### config.mk
export PLATFORM = ihp-sg13g2
export DESIGN_NAME = light_sequencer
export DESIGN_NICKNAME = d
export VERILOG_FILES = /design/src/rtl/light_sequencer.sv
export SDC_FILE = /design/constraint.sdc
export NUM_CORES = 1
export LEC_CHECK = 0
export ABC_AREA = 1
export CORE_MARGIN = 20
export CORE_UTILIZATION = 40
export CTS_BUF_LIST = sg13g2_buf_16
export CTS_CLUSTER_DIAMETER = 50
export DETAILED_ROUTE_END_ITERATION = 6
export DONT_BUFFER_PORTS = 1
export GPL_TIMING_DRIVEN = 0
export PLACE_DENSITY = 0.58
export SLEW_MARGIN = 40
export SYNTH_ARGS = -nofsm -noshare
export SYNTH_HDL_FRONTEND = slang
export SYNTH_HIERARCHICAL = 1
export SYNTH_SLANG_ARGS = --single-unit
### constraint.sdc
create_clock -name clk -period 2.4 [get_ports clk]
set_clock_uncertainty 0.1 [all_clocks]
set_input_delay 0 -clock clk [delete_from_list [all_inputs] [get_ports clk]]
set_output_delay 0 -clock clk [all_outputs]
set_load 0.02 [all_outputs]
### src/rtl/light_sequencer.sv
// Light-latch sequencer: initialises every road to red, then grants green round-robin
// and walks the granted road through green, yellow, red and an all-red clear.

module light_sequencer_chk #(
  parameter int roads       = 4,
  parameter int count_max   = 15,
  parameter int green_time  = 8,
  parameter int yellow_time = 3,
  parameter int clear_time  = 2
) (
  input logic                             clk,
  input logic                             reset,
  input logic                             light_valid,
  input logic [$clog2(count_max+1)-1:0]   timer
);

  if (roads < 2) begin : g_bad_roads
    $error("light_sequencer: roads must be at least 2");
  end
  if (green_time < 2 || green_time > count_max) begin : g_bad_green
    $error("light_sequencer: green_time must lie in 2..count_max");
  end
  if (yellow_time < 2 || yellow_time > count_max) begin : g_bad_yellow
    $error("light_sequencer: yellow_time must lie in 2..count_max");
  end
  if (clear_time < 2 || clear_time > count_max) begin : g_bad_clear
    $error("light_sequencer: clear_time must lie in 2..count_max");
  end

  // The latch needs a strobe-free cycle after every commit.
  a_pulse_gap: assert property (@(posedge clk) disable iff (reset)
    !light_valid |=> light_valid);

  a_timer_range: assert property (@(posedge clk)
    int'(timer) <= count_max);

endmodule

module light_sequencer #(
  parameter int roads       = 4,
  parameter int count_max   = 15,
  parameter int green_time  = 8,
  parameter int yellow_time = 3,
  parameter int clear_time  = 2
) (
  input  logic                      clk,
  input  logic                      reset,
  input  logic [roads-1:0]          req,
  output logic [2:0]                light_out,
  output logic [$clog2(roads)-1:0]  road,
  output logic                      light_valid,
  output logic [2:0]                state,
  output logic [$clog2(roads)-1:0]  active_road
);

  localparam int RW = $clog2(roads);
  localparam int TW = $clog2(count_max + 1);

  localparam logic [2:0] ST_INIT   = 3'd0;
  localparam logic [2:0] ST_IDLE   = 3'd1;
  localparam logic [2:0] ST_GREEN  = 3'd2;
  localparam logic [2:0] ST_YELLOW = 3'd3;
  localparam logic [2:0] ST_CLEAR  = 3'd4;

  localparam logic [2:0] LIGHT_RED    = 3'b001;
  localparam logic [2:0] LIGHT_YELLOW = 3'b010;
  localparam logic [2:0] LIGHT_GREEN  = 3'b100;

  localparam logic [TW-1:0] GREEN_LOAD  = TW'(green_time - 1);
  localparam logic [TW-1:0] YELLOW_LOAD = TW'(yellow_time - 1);
  localparam logic [TW-1:0] CLEAR_LOAD  = TW'(clear_time - 1);
  localparam logic [RW-1:0] LAST_ROAD   = RW'(roads - 1);

  logic [2:0]    state_q,       state_d;
  logic          light_valid_q, light_valid_d;
  logic [RW-1:0] road_q,        road_d;
  logic [2:0]    light_out_q,   light_out_d;
  logic [RW-1:0] active_q,      active_d;
  logic [RW-1:0] last_q,        last_d;
  logic [TW-1:0] timer_q,       timer_d;
  logic [RW-1:0] init_road_q,   init_road_d;

  logic [RW-1:0] grant_s;
  logic          other_req_s;
  logic          expired_s;

  // First requesting road strictly after the previous grant, wrapping around.
  function automatic logic [RW-1:0] rr_pick(input logic [roads-1:0] r,
                                            input logic [RW-1:0]    last);
    logic [RW-1:0] pick;
    logic          found;
    int            idx;
    pick  = last;
    found = 1'b0;
    for (int i = 1; i <= roads; i++) begin
      idx = (int'(last) + i) % roads;
      if (!found && r[idx]) begin
        pick  = RW'(idx);
        found = 1'b1;
      end
    end
    return pick;
  endfunction

  function automatic logic [roads-1:0] road_mask(input logic [RW-1:0] a);
    logic [roads-1:0] m;
    m    = '0;
    m[a] = 1'b1;
    return m;
  endfunction

  always_comb begin
    grant_s     = rr_pick(req, last_q);
    other_req_s = |(req & ~road_mask(active_q));
    expired_s   = (timer_q == '0);

    state_d       = state_q;
    light_valid_d = 1'b1;
    road_d        = road_q;
    light_out_d   = light_out_q;
    active_d      = active_q;
    last_d        = last_q;
    timer_d       = expired_s ? timer_q : timer_q - TW'(1);
    init_road_d   = init_road_q;

    case (state_q)
      ST_INIT: begin
        // Alternate pulse / gap cycles so each red commit is two cycles apart.
        if (light_valid_q) begin
          light_valid_d = 1'b0;
          road_d        = init_road_q;
          light_out_d   = LIGHT_RED;
        end else if (init_road_q == LAST_ROAD) begin
          state_d = ST_IDLE;
        end else begin
          init_road_d = init_road_q + RW'(1);
        end
      end
      ST_IDLE: begin
        if (req != '0) begin
          light_valid_d = 1'b0;
          road_d        = grant_s;
          light_out_d   = LIGHT_GREEN;
          active_d      = grant_s;
          last_d        = grant_s;
          timer_d       = GREEN_LOAD;
          state_d       = ST_GREEN;
        end else begin
          state_d = ST_IDLE;
        end
      end
      ST_GREEN: begin
        if (!expired_s) begin
          state_d = ST_GREEN;
        end else if (other_req_s) begin
          light_valid_d = 1'b0;
          road_d        = active_q;
          light_out_d   = LIGHT_YELLOW;
          timer_d       = YELLOW_LOAD;
          state_d       = ST_YELLOW;
        end else begin
          timer_d = GREEN_LOAD;
        end
      end
      ST_YELLOW: begin
        if (expired_s) begin
          light_valid_d = 1'b0;
          road_d        = active_q;
          light_out_d   = LIGHT_RED;
          timer_d       = CLEAR_LOAD;
          state_d       = ST_CLEAR;
        end else begin
          state_d = ST_YELLOW;
        end
      end
      ST_CLEAR: begin
        if (!expired_s) begin
          state_d = ST_CLEAR;
        end else if (req != '0) begin
          light_valid_d = 1'b0;
          road_d        = grant_s;
          light_out_d   = LIGHT_GREEN;
          active_d      = grant_s;
          last_d        = grant_s;
          timer_d       = GREEN_LOAD;
          state_d       = ST_GREEN;
        end else begin
          state_d = ST_IDLE;
        end
      end
      default: begin
        state_d = ST_INIT;
      end
    endcase
  end

  always_ff @(posedge clk) begin
    if (reset) begin
      state_q       <= ST_INIT;
      light_valid_q <= 1'b1;
      road_q        <= '0;
      light_out_q   <= LIGHT_RED;
      active_q      <= '0;
      last_q        <= LAST_ROAD;
      timer_q       <= '0;
      init_road_q   <= '0;
    end else begin
      state_q       <= state_d;
      light_valid_q <= light_valid_d;
      road_q        <= road_d;
      light_out_q   <= light_out_d;
      active_q      <= active_d;
      last_q        <= last_d;
      timer_q       <= timer_d;
      init_road_q   <= init_road_d;
    end
  end

  assign light_out   = light_out_q;
  assign road        = road_q;
  assign light_valid = light_valid_q;
  assign state       = state_q;
  assign active_road = active_q;

  light_sequencer_chk #(
    .roads       (roads),
    .count_max   (count_max),
    .green_time  (green_time),
    .yellow_time (yellow_time),
    .clear_time  (clear_time)
  ) u_chk (
    .clk         (clk),
    .reset       (reset),
    .light_valid (light_valid_q),
    .timer       (timer_q)
  );

endmodule

; Yosys cells after proc, flatten, opt, wreduce, memory -nomap -nowiden
; Cells that the tools add are included.
; Widths: inputs -> output; s select.
[word_totals]
input_bits = 6
out_inout_bits = 11
regBits = 19
wordCells = 125
[op_classes]
n_eq_ne = 13
mux = 63
n_lt_le_gt_ge = 6
bitwise_logic = 8
n_addsub = 6
reduce_logical = 21
[ops]
columns = cell, n
row1 = $mux 3, 13
row2 = $mux 2, 15
row3 = $pmux 3 s5, 2
row4 = $mux 4, 5
row5 = $mux 1, 18
row6 = $lt 3x4->1 const B, 4
row7 = $pmux 4 s4, 1
row8 = $ne 2x2->1 const B, 7
row9 = $pmux 2 s5, 1
row10 = $bmux 1 s2, 4
row11 = $pmux 2 s2, 2
row12 = $reduce_or 2->1, 4
row13 = $add 2x1->2 const B, 3
row14 = $eq 3x2->1 const B, 2
row15 = $reduce_and 3->1, 2
row16 = $reduce_and 6->1, 1
row17 = $pmux 1 s5, 1
row18 = $reduce_bool 5->1, 1
row19 = $add 2x2->2 const B, 2
row20 = $and 1x1->1 const A, 4
row21 = $and 4x4->4, 1
row22 = $logic_and 1x1->1, 4
row23 = $logic_not 4->1, 1
row24 = $not 4->4, 1
row25 = 15 further kinds, 18

; Logic depth before layout (Yosys ltp)
; Gate-level depths: netlist of run 1.
[logic_depth]
depth_word = 19
mapped_depth = 11
mapped_depth_nobuf = 10

; Worst setup path before layout of run 1
; OpenSTA, ideal clock, no wires.
[synth_timing]
path_kind = register to register
from = register state_q[1], in the netlist state[1]
to = register light_out_q[0], in the netlist light_out[0]
n_path_buf = 0
required_ps = 2178
slack_ps = 1227
period_less_slack_ps = 1173
arrival_time_ps = 951
setup_time_ps = 122
stages_incl_launch_ff = 10
path_cell_list = dfrbpq_1 > inv_2 > nor2_2 > nand2_2 > nor2_2 > nand3_1 > nand3_1 > nor2_2 > o21ai_1 > nand2_1
[synth_between]
elab_chain_len = 3
word_cells_on_any_way = 13
cone_classes = eq/ne: 9 / mux: 1 / reduce/logical: 3
[synth_rtl]
columns = element, line
row1 = start: declaration, 74  ; logic [2:0] state_q, state_d;
row2 = start signal: assignment, 208  ; state_q <= state_d;
row3 = $eq 3x2->1 (tied with other cells), 126  ; case (state_q)
row4 = $reduce_bool 5->1 (no line) / $ne 2x2->1 (equally long branches), -
row5 = $reduce_and 6->1 (no line), -
row6 = end signal: assignment, 211  ; light_out_q <= light_out_d;
row7 = end: declaration, 77  ; logic [2:0] light_out_q, light_out_d;
; Parallel ways exist; a longest one is shown, timed or not.
; A chain may end at the register's enable or synchronous reset.

; Worst setup path after layout of run 1
[layout_timing]
from = register last_q[0]
to = register road_q[1], in the netlist road[1]
[layout_between]
elab_chain_len = 17
word_cells_on_any_way = 32
cone_classes = add/sub: 4 / mux: 22 / reduce/logical: 6
[layout_rtl]
columns = element, line
row1 = start: declaration, 79  ; logic [RW-1:0] last_q, last_d;
row2 = start signal: assignment, 213  ; last_q <= last_d;
row3 = $add 2x1->2, 96  ; idx = (int'(last) + i) % roads;
row4 = $bmux 1 s2, 97  ; if (!found && r[idx]) begin
row5 = $mux 1 (implied by the code) (2 in a row), 97
row6 = $mux 1, 97
row7 = $logic_not 1->1, 97
row8 = $logic_and 1x1->1, 97
row9 = $mux 1, 97
row10 = $logic_not 1->1, 97
row11 = $logic_and 1x1->1, 97
row12 = $mux 1, 97
row13 = $logic_not 1->1, 97
row14 = $logic_and 1x1->1, 97
row15 = $mux 2 (*), 97
row16 = $mux 2 (*), "140, 179"
row17 = $mux 2, 177  ; if (!expired_s) begin
row18 = $pmux 2 s5 (*), 126
row19 = end signal: assignment, 210  ; road_q <= road_d;
row20 = end: declaration, 76  ; logic [RW-1:0] road_q, road_d;
; Every way passes the cells marked *; elsewhere a longest branch is shown, timed or not. The select of a mux whose other input is x is not followed.

==> impl_metrics.py, run 1 <==
metrics = {
    "synthesis": {
        "synthDistinctLibCells": 27,
        "netlist_area_um2": 2210,
        "avgSynthCellArea_um2": 13.2,
        "syn_inst": 168,
        "synth_seq_cells": 19,
        "synth_top_area_frac": 0.421,
        "ys_seq_area_frac": 0.421,
        "synthFlopType": "dfrbpq_1",
        "yosys.area.top_type": "dfrbpq_1",
        "synth_area_leaders": "dfrbpq_1, nor2_1, a21oi_1, nand2_1, inv_1",
        "synthTopCellsByCount": "nor2_1, nand2_1, dfrbpq_1, inv_1, a21oi_1",
        "yosysWarnings": 3,
        "synth.most_common_cell": "nor2_1",
    },
    "routing": {
        "drtIter0Drc": 39,
        "route.detailed.drc": 0,
        "num_vias": 1091,
        "viasPerCell": 5.59,
        "routedWlPerCell_um": 21.3,
        "drtPass1Iterations": 4,
        "ant_nets": 0,
        "drt_wl_total_um": 4150,
    },
    "cells_and_area": {
        "multi_input_area_um2": 1110,
        "stdcell_area_um2": 2610,
        "antenna_cells": 0,
        "finalNetCount": 202,
        "final.fill_count": 311,
        "seqCellArea_um2": 931,
        "layout-drive-gt1-share": 0.123,
        "areaGrowthSynthToFinish_pct": 17.8,
    },
    "die": {
        "fp.dieArea_um2": 13100,
        "core_area_um2": 5030,
        "die_x_um": 114,
        "num_rows": 18,
        "ios": 17,
        "initial_core_util": 0.440,
        "nWellTaps": 0,
        "die_h_um": 114,
    },
    "setup_path": {
        "crit_chain": "buf_8 -> buf_1 -> nor2_1 -> nor2_1 -> nor2_1 -> nor2_2 -> nand3_1 -> nand3_1 -> nand3_1 -> a21oi_1",
        "crit_fanout": 8,
        "criticalPathCategory": "reg -> reg",
        "startpoint_type": "flip-flop",
        "cp.arrival_ps": 1330,
        "slowest_delay_ps": 180,
        "crit_slowest_cell": "dfrbpq_1",
        "path_buf_inv": 2,
        "cp_top_family": "simple AND/OR/NAND/NOR gates",
        "endpoint_kind": "flip-flop",
        "crit_required_ps": 2300,
    },
    "pwr": {
        "combPwrFrac": 0.326,
        "p_leak_uw": 0.161,
        "p_seq_frac": 0.424,
        "power_switching_share": 0.332,
        "switching_power_uw": 543,
        "power.density_nw_per_um2": 627,
        "p_int_uw": 1090,
        "pwr-share-clk": 0.250,
        "irDropWorstVdd_v": 0.00297,
    },
    "placement": {
        "routabilityCongestion": 0.495,
        "dp_hpwl_um": 3350,
        "port_buffers": 0,
        "place_area_um2": 2360,
    },
    "timing": {
        "hold_violations": 0,
        "slew_headroom": 0.913,
        "setup_viol": 0,
        "post-route-period-util": 0.596,
        "setup_tns_ps": 0,
        "rsz0062_at_grt": "false",
        "max_freq_ghz": 0.700,
        "slew_violations": 0,
        "hold_ws_ps": 122,
        "period_needed_ps": 1430,
        "worst_slew_pin_slew_ps": 219,
        "drv_fanout": 0,
    },
    "clocking": {
        "cts_buffer_depth": 2,
        "cts.clk_slew.worst_paths_ps": 20,
        "cts_htree_levels": 2,
        "numCtsBuffers": 5,
        "clk_latency_ps": 130,
        "cts_tree": "built",
        "cts_sinks": 19,
        "ctsResizeCount": 0,
        "cts_root_buffer": "buf_16",
        "cts_setup_buffers": 0,
    },
    "grt": {
        "grt_pass1_wl_um": 6820,
        "grt_pass1_vias": 1107,
        "antenna_found_initial": 0,
        "grt_usage": 0.0496,
        "grt_max_degree": 9,
        "overflow": 0,
    },
    "run": {
        "max-cap-violations": 0,
    },
    "status": {
        "outcome": "complete, no violations",
    },
    "worst_hold_path": {
        "min_path_type": "in -> reg",
    },
}
==> cell usage in the layout (no fill, tap or decap) <==
cell	netlist	final
a21o_1	1	1
a21oi_1	16	16
a22oi_1	2	2
and2_1	1	1
buf_1	1	3
buf_16	0	5
buf_8	1	1
dfrbpq_1	19	19
dlygate4sd3_1	0	1
inv_1	19	20
inv_2	2	2
inv_4	1	1
nand2_1	20	20
nand2_2	4	4
nand2b_1	6	6
nand3_1	10	10
nand4_1	1	1
nor2_1	26	26
nor2_2	8	8
nor2b_1	4	4
nor2b_2	1	1
nor3_1	7	7
nor3_2	2	2
nor4_1	1	1
o21ai_1	9	9
or2_1	1	1
tiehi	1	19
xnor2_1	3	3
xor2_1	1	1
==> kinds of logic after synthesis <==
group                     count (synthesis)  share of synthesized area
AOI/OAI and AO/OA                        28                      0.118
and+or+nand+nor                          92                      0.359
DFF                                      19                      0.421
other                                     1                    0.00328
buffers and inverters                    24                     0.0722
xor gates and xnor gates                  4                     0.0263
==> path summary, 6_finish.rpt <==
kind | start | end | slack, ps | cells past startpoint
min | req[2] | timer_q[3] | 120 | 5
max reg2reg | last_q[0] | road[1] | 970 | 10
min reg2reg | timer_q[3] | timer_q[3] | 210 | 2
max | last_q[0] | road[1] | 970 | 10
==> tightest hold or removal path: stages <==
cell      delay (ps)
nor2_1            30
nand3_1           90
nand2b_1         110
nand4_1           60
inv_1             30
==> per-layer routing <==
layer	wire length, um	GRT usage
Metal5	0	0
Metal4	46	0
Metal3	2030	0.0846
Metal2	2070	0.118
==> registers in the layout (all words and copies together), names as in the netlist <==
name / flops
active_road: 2
init_road_q: 2
road: 2
state: 3
last_q: 2
light_out: 3
timer_q: 4
light_valid: 1
==> final cells by class <==
class | instances | share of cell area
Multi-Input combinational cell | 124 | 0.428
Sequential cell | 19 | 0.357
Clock buffer | 5 | 0.0870
Tie cell | 19 | 0.0529
Inverter | 22 | 0.0494
Timing Repair Buffer | 3 | 0.0118
Buffer | 2 | 0.0118
Clock inverter | 1 | 0.00209
==> through the flow <==
stage | total power (uW) | util | std cells | setup slack (ps)
after floorplan | 1100 | - | 186 | 1230
after global placement | 1200 | 0.466 | 186 | 1000
after detailed placement | 1230 | 0.469 | 188 | 983
after CTS | 1650 | 0.518 | 195 | 971
after global routing | 1740 | 0.518 | 195 | 792
final | 1630 | 0.518 | 195 | 971
==> power groups by stage <==
stage	Clock, uW	Combinational [uW]	Sequential (uW)
2_1_floorplan	0	427	670
3_3_place_gp	0	508	696
3_5_place_dp	0	527	701
4_1_cts	416	532	699
5_1_grt	429	609	707
6_report	409	533	693
==> timing repair <==
action	in CTS	in global routing
endpoints found under the setup margin	0	0
endpoints found under the hold margin	11	0
hold buffers	1	0
Power figures use the tool's default switching activity.
==> run 2: changes to the inputs <==
- clock period: 2.4 -> 1.4 ns (I/O delays scaled with it)
==> run 2 against run 1 <==
Compared with the run above:
- cell area is 4.6% higher
- via count rose by 4.3%
- maximum frequency rose by 9.9%
- critical endpoint is now last_q[1]
==> impl_metrics.py, run 2 (synthesis gave the netlist of run 1 again) <==
metrics = {
    "status": {
        "outcome": "complete, no violations",
    },
    "pwr": {
        "power.density_nw_per_um2": 1070,
        "power_uw": 2910,
        "p_leak_uw": 0.156,
        "irDropWorstVdd_v": 0.0109,
    },
    "timing": {
        "hold_violations": 0,
        "hold_ws_ps": 119,
        "rsz0062_at_grt": "false",
        "drv_fanout": 0,
        "setup_viol": 0,
        "period_needed_ps": 1300,
        "slew_violations": 0,
        "max_freq_ghz": 0.769,
        "post-route-period-util": 0.929,
        "slew_headroom": 0.917,
        "worst_slew_pin_slew_ps": 208,
    },
    "cells_and_area": {
        "final_common_cell": "nor2_1",
        "largest_reg_flops": 4,
        "areaGrowthSynthToFinish_pct": 23.2,
        "layout.cells.non_filler": 202,
        "finalNetCount": 209,
        "final_cell_mix": "nor2_1, inv_1, tiehi",
        "stdcell_area_um2": 2730,
        "top_register": "timer_q",
        "layout-drive-gt1-share": 0.178,
        "antenna_cells": 0,
    },
    "die": {
        "die_x_um": 114,
        "num_rows": 18,
        "ios": 17,
        "core_area_um2": 5030,
        "die_h_um": 114,
        "fp.dieArea_um2": 13100,
        "nWellTaps": 0,
        "initial_core_util": 0.440,
    },
    "grt": {
        "overflow": 0,
        "grt_pass1_vias": 1113,
        "grt_max_degree": 9,
        "antenna_found_initial": 0,
        "grt_usage": 0.0496,
        "grt_pass1_wl_um": 6820,
    },
    "placement": {
        "place_inst": 188,
        "routabilityCongestion": 0.495,
        "place_area_um2": 2360,
        "port_buffers": 0,
        "dp_hpwl_um": 3350,
    },
    "routing": {
        "viasPerCell": 5.63,
        "drtIter0Drc": 44,
        "route.detailed.drc": 0,
        "routedWlPerCell_um": 21.5,
        "drt_wl_total_um": 4350,
        "ant_nets": 0,
        "num_vias": 1138,
        "drtPass1Iterations": 4,
    },
    "setup_path": {
        "crit_required_ps": 1320,
        "crit_slowest_cell": "dfrbpq_2",
        "startpoint_type": "flip-flop",
        "endpoint_kind": "flip-flop",
        "crit_fanout": 8,
        "slowest_delay_ps": 180,
        "crit_chain": "buf_8 -> buf_16 -> inv_2 -> nand2_1 -> nand2_2 -> nor2_1 -> nor2_2 -> nand3_1 -> nand3_1 -> nand3_1 -> buf_1 -> nand2_1",
        "cp_common_cell": "nand3_1",
        "path_buf_inv": 4,
        "cp_top_family": "simple AND/OR/NAND/NOR gates",
        "criticalPathCategory": "reg -> reg",
        "cp.arrival_ps": 1220,
    },
    "clocking": {
        "cts_sinks": 19,
        "cts_tree": "built",
        "cts.clk_slew.worst_paths_ps": 20,
        "cts_buffer_depth": 2,
        "cts_htree_levels": 2,
        "numCtsBuffers": 5,
        "cts_root_buffer": "buf_16",
        "clk_latency_ps": 130,
    },
    "worst_hold_path": {
        "min_path_type": "in -> reg",
    },
    "run": {
        "max-cap-violations": 0,
    },
}
run 2: cell types whose count changed in the layout (fill, tap and decap cells not counted), sizes merged:
cell	previous run	this run
buf	9	16
run 2: final timing paths:
kind	from	cells after the start	end	slack, ps
worst max-delay path	last_q[0]	12	last_q[1]	100
worst min register to register	timer_q[3]	2	timer_q[3]	210
worst max register to register	last_q[0]	12	last_q[1]	100
worst min-delay path	req[2]	5	timer_q[3]	120
run 2: tightest hold or removal path, delay by kind of cell:
family,cells,cell delay [ps]
simple gates,4,290
buf+inv,1,30
run 2: timing repair:
action                                 in CTS  in global routing
setup endpoints to repair                   5                  8
pin swaps                                   0                  9
endpoints found under the hold margin      11                  0
hold buffers                                1                  0
gates resized for setup                     2                 13
setup buffers                               0                  7
cloned                                      0                  0
run 2: power by group:
part | switching (uW) | total, uW | internal, uW
logic | 593 | 1010 | 421
clock network | 180 | 701 | 521
registers | 193 | 1200 | 1000
run 2: per-layer routing:
layer	track usage	vias up	wire, um
Metal5	0	-	0
Metal4	0	0	116
Metal3	0.0846	28	2040
Metal2	0.118	504	2190
Metal1	-	606	-
run 2: cell type report:
type | count | area, um^2
Buffer | 2 | 30.8
Clock buffer | 5 | 227
Clock inverter | 1 | 5.44
Fill cell | 302 | 2300
Inverter | 22 | 131
Multi-Input combinational cell | 124 | 1140
Sequential cell | 19 | 938
Tie cell | 19 | 138
Timing Repair Buffer | 10 | 120
run 2: through the flow:
| stage | worst slack, ps | utilization | setup TNS (ps) |
|---|---|---|---|
| finish | 99.0 | 0.542 | 0 |
| floorplan | 227 | - | 0 |
| detailed placement | -16.6 | 0.469 | -24.6 |
| global placement | 2.75 | 0.466 | 0 |
| global route | 5.50 | 0.542 | 0 |
| CTS | 34.1 | 0.519 | 0 |
==> run 3: changes to the inputs <==
- ABC_AREA: 1 -> default
- PLACE_DENSITY: 0.58 -> default
==> run 3 against run 2 <==
Compared with the run above:
- sequential power fell by 36%
- critical path depth fell by 5
- non-clock buffer count rose by 24
- sequential share of layout area fell by 1.8 points
- sequential cell count did not move
- cell area rose by 5.9%
- synthesized cell count fell by 11%
- global-route usage rose by 0.15 points
- first-iteration DRC count rose by 140%
- final cell count fell by 0.50%
- maximum frequency fell by 6.8%
- via count rose by 9.9%
==> impl_metrics.py, run 3 <==
metrics = {
    "die": {
        "fp.dieArea_um2": 13100,
        "die_x_um": 114,
        "core_area_um2": 5030,
        "initial_core_util": 0.439,
        "nWellTaps": 0,
        "num_rows": 18,
        "die_h_um": 114,
        "ios": 17,
    },
    "setup_path": {
        "crit_fanout": 5,
        "crit_slowest_cell": "or4_1",
        "startpoint_type": "flip-flop",
        "cp.arrival_ps": 1300,
        "endpoint_kind": "flip-flop",
        "crit_required_ps": 1300,
        "rr_startpoint": "timer_q[1]",
        "reg2reg_to": "road[0]",
        "reg2reg_depth": 7,
        "crit_chain": "or4_1 -> buf_8 -> nor3_2 -> a221oi_1 -> nor2_2 -> mux2_1 -> a21oi_2",
        "rrSetupSlack_ps": 4,
        "criticalPathCategory": "reg -> reg",
        "slowest_delay_ps": 230,
    },
    "routing": {
        "wl_metal4_um": 143,
        "viasPerCell": 6.22,
        "route.detailed.drc": 0,
        "drtPass1Iterations": 6,
        "metal3WireLength_um": 2000,
        "metal2Wirelength_um": 2520,
        "routedWlPerCell_um": 23.2,
        "ant_nets": 0,
        "drtIter0Drc": 106,
        "num_vias": 1251,
        "drt_wl_total_um": 4670,
    },
    "grt": {
        "overflow": 0,
        "grt_use_metal3": 0.0775,
        "busiest_layer": "Metal2",
        "grt_use_metal2": 0.132,
        "grt_usage": 0.0511,
        "grt_max_degree": 9,
        "antenna_found_initial": 0,
        "grt_pass1_wl_um": 7260,
        "grt_pass1_vias": 1193,
        "metal4_usage": 0.00225,
    },
    "timing": {
        "slew_headroom": 0.908,
        "drv_fanout": 0,
        "rsz0062_at_grt": "true",
        "hold_ws_ps": 23.6,
        "period_needed_ps": 1400,
        "setup_viol": 0,
        "slew_violations": 0,
        "worst_slew_pin_slew_ps": 230,
        "max_freq_ghz": 0.716,
        "post-route-period-util": 0.997,
        "hold_violations": 0,
    },
    "synthesis": {
        "synthTopCellsByCount": "dfrbpq_1, a21oi_1, nor2_1, o21ai_1, nor3_1",
        "netlist_area_um2": 2210,
        "avgSynthCellArea_um2": 14.7,
        "synth_area_leaders": "dfrbpq_1, a21oi_1, o21ai_1, nor2_1, nor3_1",
        "yosysWarnings": 3,
        "synth_top_area_frac": 0.422,
        "syn_inst": 150,
        "ys_seq_area_frac": 0.422,
        "synth_seq_cells": 19,
        "synthDistinctLibCells": 30,
        "synth.most_common_cell": "dfrbpq_1",
        "synthFlopType": "dfrbpq_1",
        "yosys.area.top_type": "dfrbpq_1",
    },
    "cells_and_area": {
        "final_cell_mix": "buf_1, tiehi, nor2_1, a21oi_1, o21ai_1",
        "multi_input_area_um2": 1140,
        "final.fill_count": 267,
        "largest_reg_flops": 4,
        "areaGrowthSynthToFinish_pct": 30.8,
        "layout-drive-gt1-share": 0.169,
        "post-route-util": 0.574,
        "seqCellArea_um2": 942,
        "layout.cells.non_filler": 201,
        "final_common_cell": "buf_1",
        "finalNetCount": 208,
        "antenna_cells": 0,
        "top_register": "timer_q",
        "stdcell_area_um2": 2880,
    },
    "clocking": {
        "numCtsBuffers": 5,
        "cts_buffer_depth": 2,
        "cts_sinks": 19,
        "cts_root_buffer": "buf_16",
        "cts.clk_slew.worst_paths_ps": 20,
        "cts_tree": "built",
        "cts_htree_levels": 2,
        "clk_latency_ps": 130,
    },
    "worst_hold_path": {
        "holdPathStages": 3,
        "whs_endpoint": "timer_q[3]",
        "min_path_type": "in -> reg",
        "hold_start": "req[2]",
    },
    "run": {
        "max-cap-violations": 0,
    },
    "placement": {
        "routabilityCongestion": 0.481,
        "place_area_um2": 2400,
        "place_inst": 176,
        "dp_hpwl_um": 3300,
        "port_buffers": 0,
    },
    "pwr": {
        "p_seq_frac": 0.464,
        "p_leak_uw": 0.155,
        "combPwrFrac": 0.115,
        "power.density_nw_per_um2": 578,
        "irDropWorstVdd_v": 0.00529,
        "power_switching_share": 0.176,
        "switching_power_uw": 293,
        "pwr-share-clk": 0.421,
        "p_int_uw": 1370,
        "power_uw": 1670,
    },
    "status": {
        "outcome": "complete, no violations",
    },
}
## run 3: per-stage QoR
stage	setup slack (ps)	setup TNS, ps
final	3.70	0
after detailed placement	-365	-2640
after CTS	0.921	0
after global placement	-124	-410
after floorplan	30.4	0
after global routing	-63.5	-253
## run 3: kinds of logic after synthesis
| kind of cell | synth area share |
|---|---|
| other cells | 0.00329 |
| xor+xnor | 0.0132 |
| simple gates | 0.289 |
| buf+inv | 0.0724 |
| flops | 0.422 |
| compound gates | 0.192 |
| mux | 0.00822 |
## run 3: worst max-delay path, delay by kind of cell (launching register included)
| family | cells | cell delay, ps |
|---|---|---|
| mux | 1 | 200 |
| buf+inv | 1 | 90 |
| simple gates | 3 | 490 |
| compound gates | 2 | 220 |
| flops | 1 | 180 |
## run 3: layer usage
metal / vias up / part of all wire
Metal3: 38 / 0.43
Metal5: - / 0.0015
Metal4: 4 / 0.031
Metal1: 629 / -
Metal2: 580 / 0.54
## run 3: cell type report
class / count / area share
multi-input combinational: 115 / 0.395
sequential: 19 / 0.326
timing repair buffer: 27 / 0.0862
clock buffer: 5 / 0.0786
buffer: 9 / 0.0528
tie: 19 / 0.0478
inverter: 6 / 0.0113
clock inverter: 1 / 0.00189
## run 3: worst max path at each step
stage / endpoint / startpoint / slack [ps]
6_report: road[0] / timer_q[1] / 4
5_1_grt: road[0] / timer_q[1] / -60
4_1_cts: road[1] / timer_q[0] / 0.9
3_5_place_dp: last_q[0] / state[0] / -370
3_3_place_gp: road[0] / timer_q[0] / -120
2_1_floorplan: road[0] / timer_q[0] / 30
## run 3: repair_timing
item	in CTS	in global routing
pin swaps	3	6
gates resized for setup	11	13
setup buffers	7	11
endpoints found under the hold margin	10	0
hold buffers	1	0
endpoints found under the setup margin	14	11
## run 3: power by group through the flow
stage	clock network, uW	logic, uW	registers, uW
detailed placement	0	132	780
global placement	0	130	779
global route	730	207	776
CTS	706	141	775
floorplan	0	113	774
finish	702	191	773
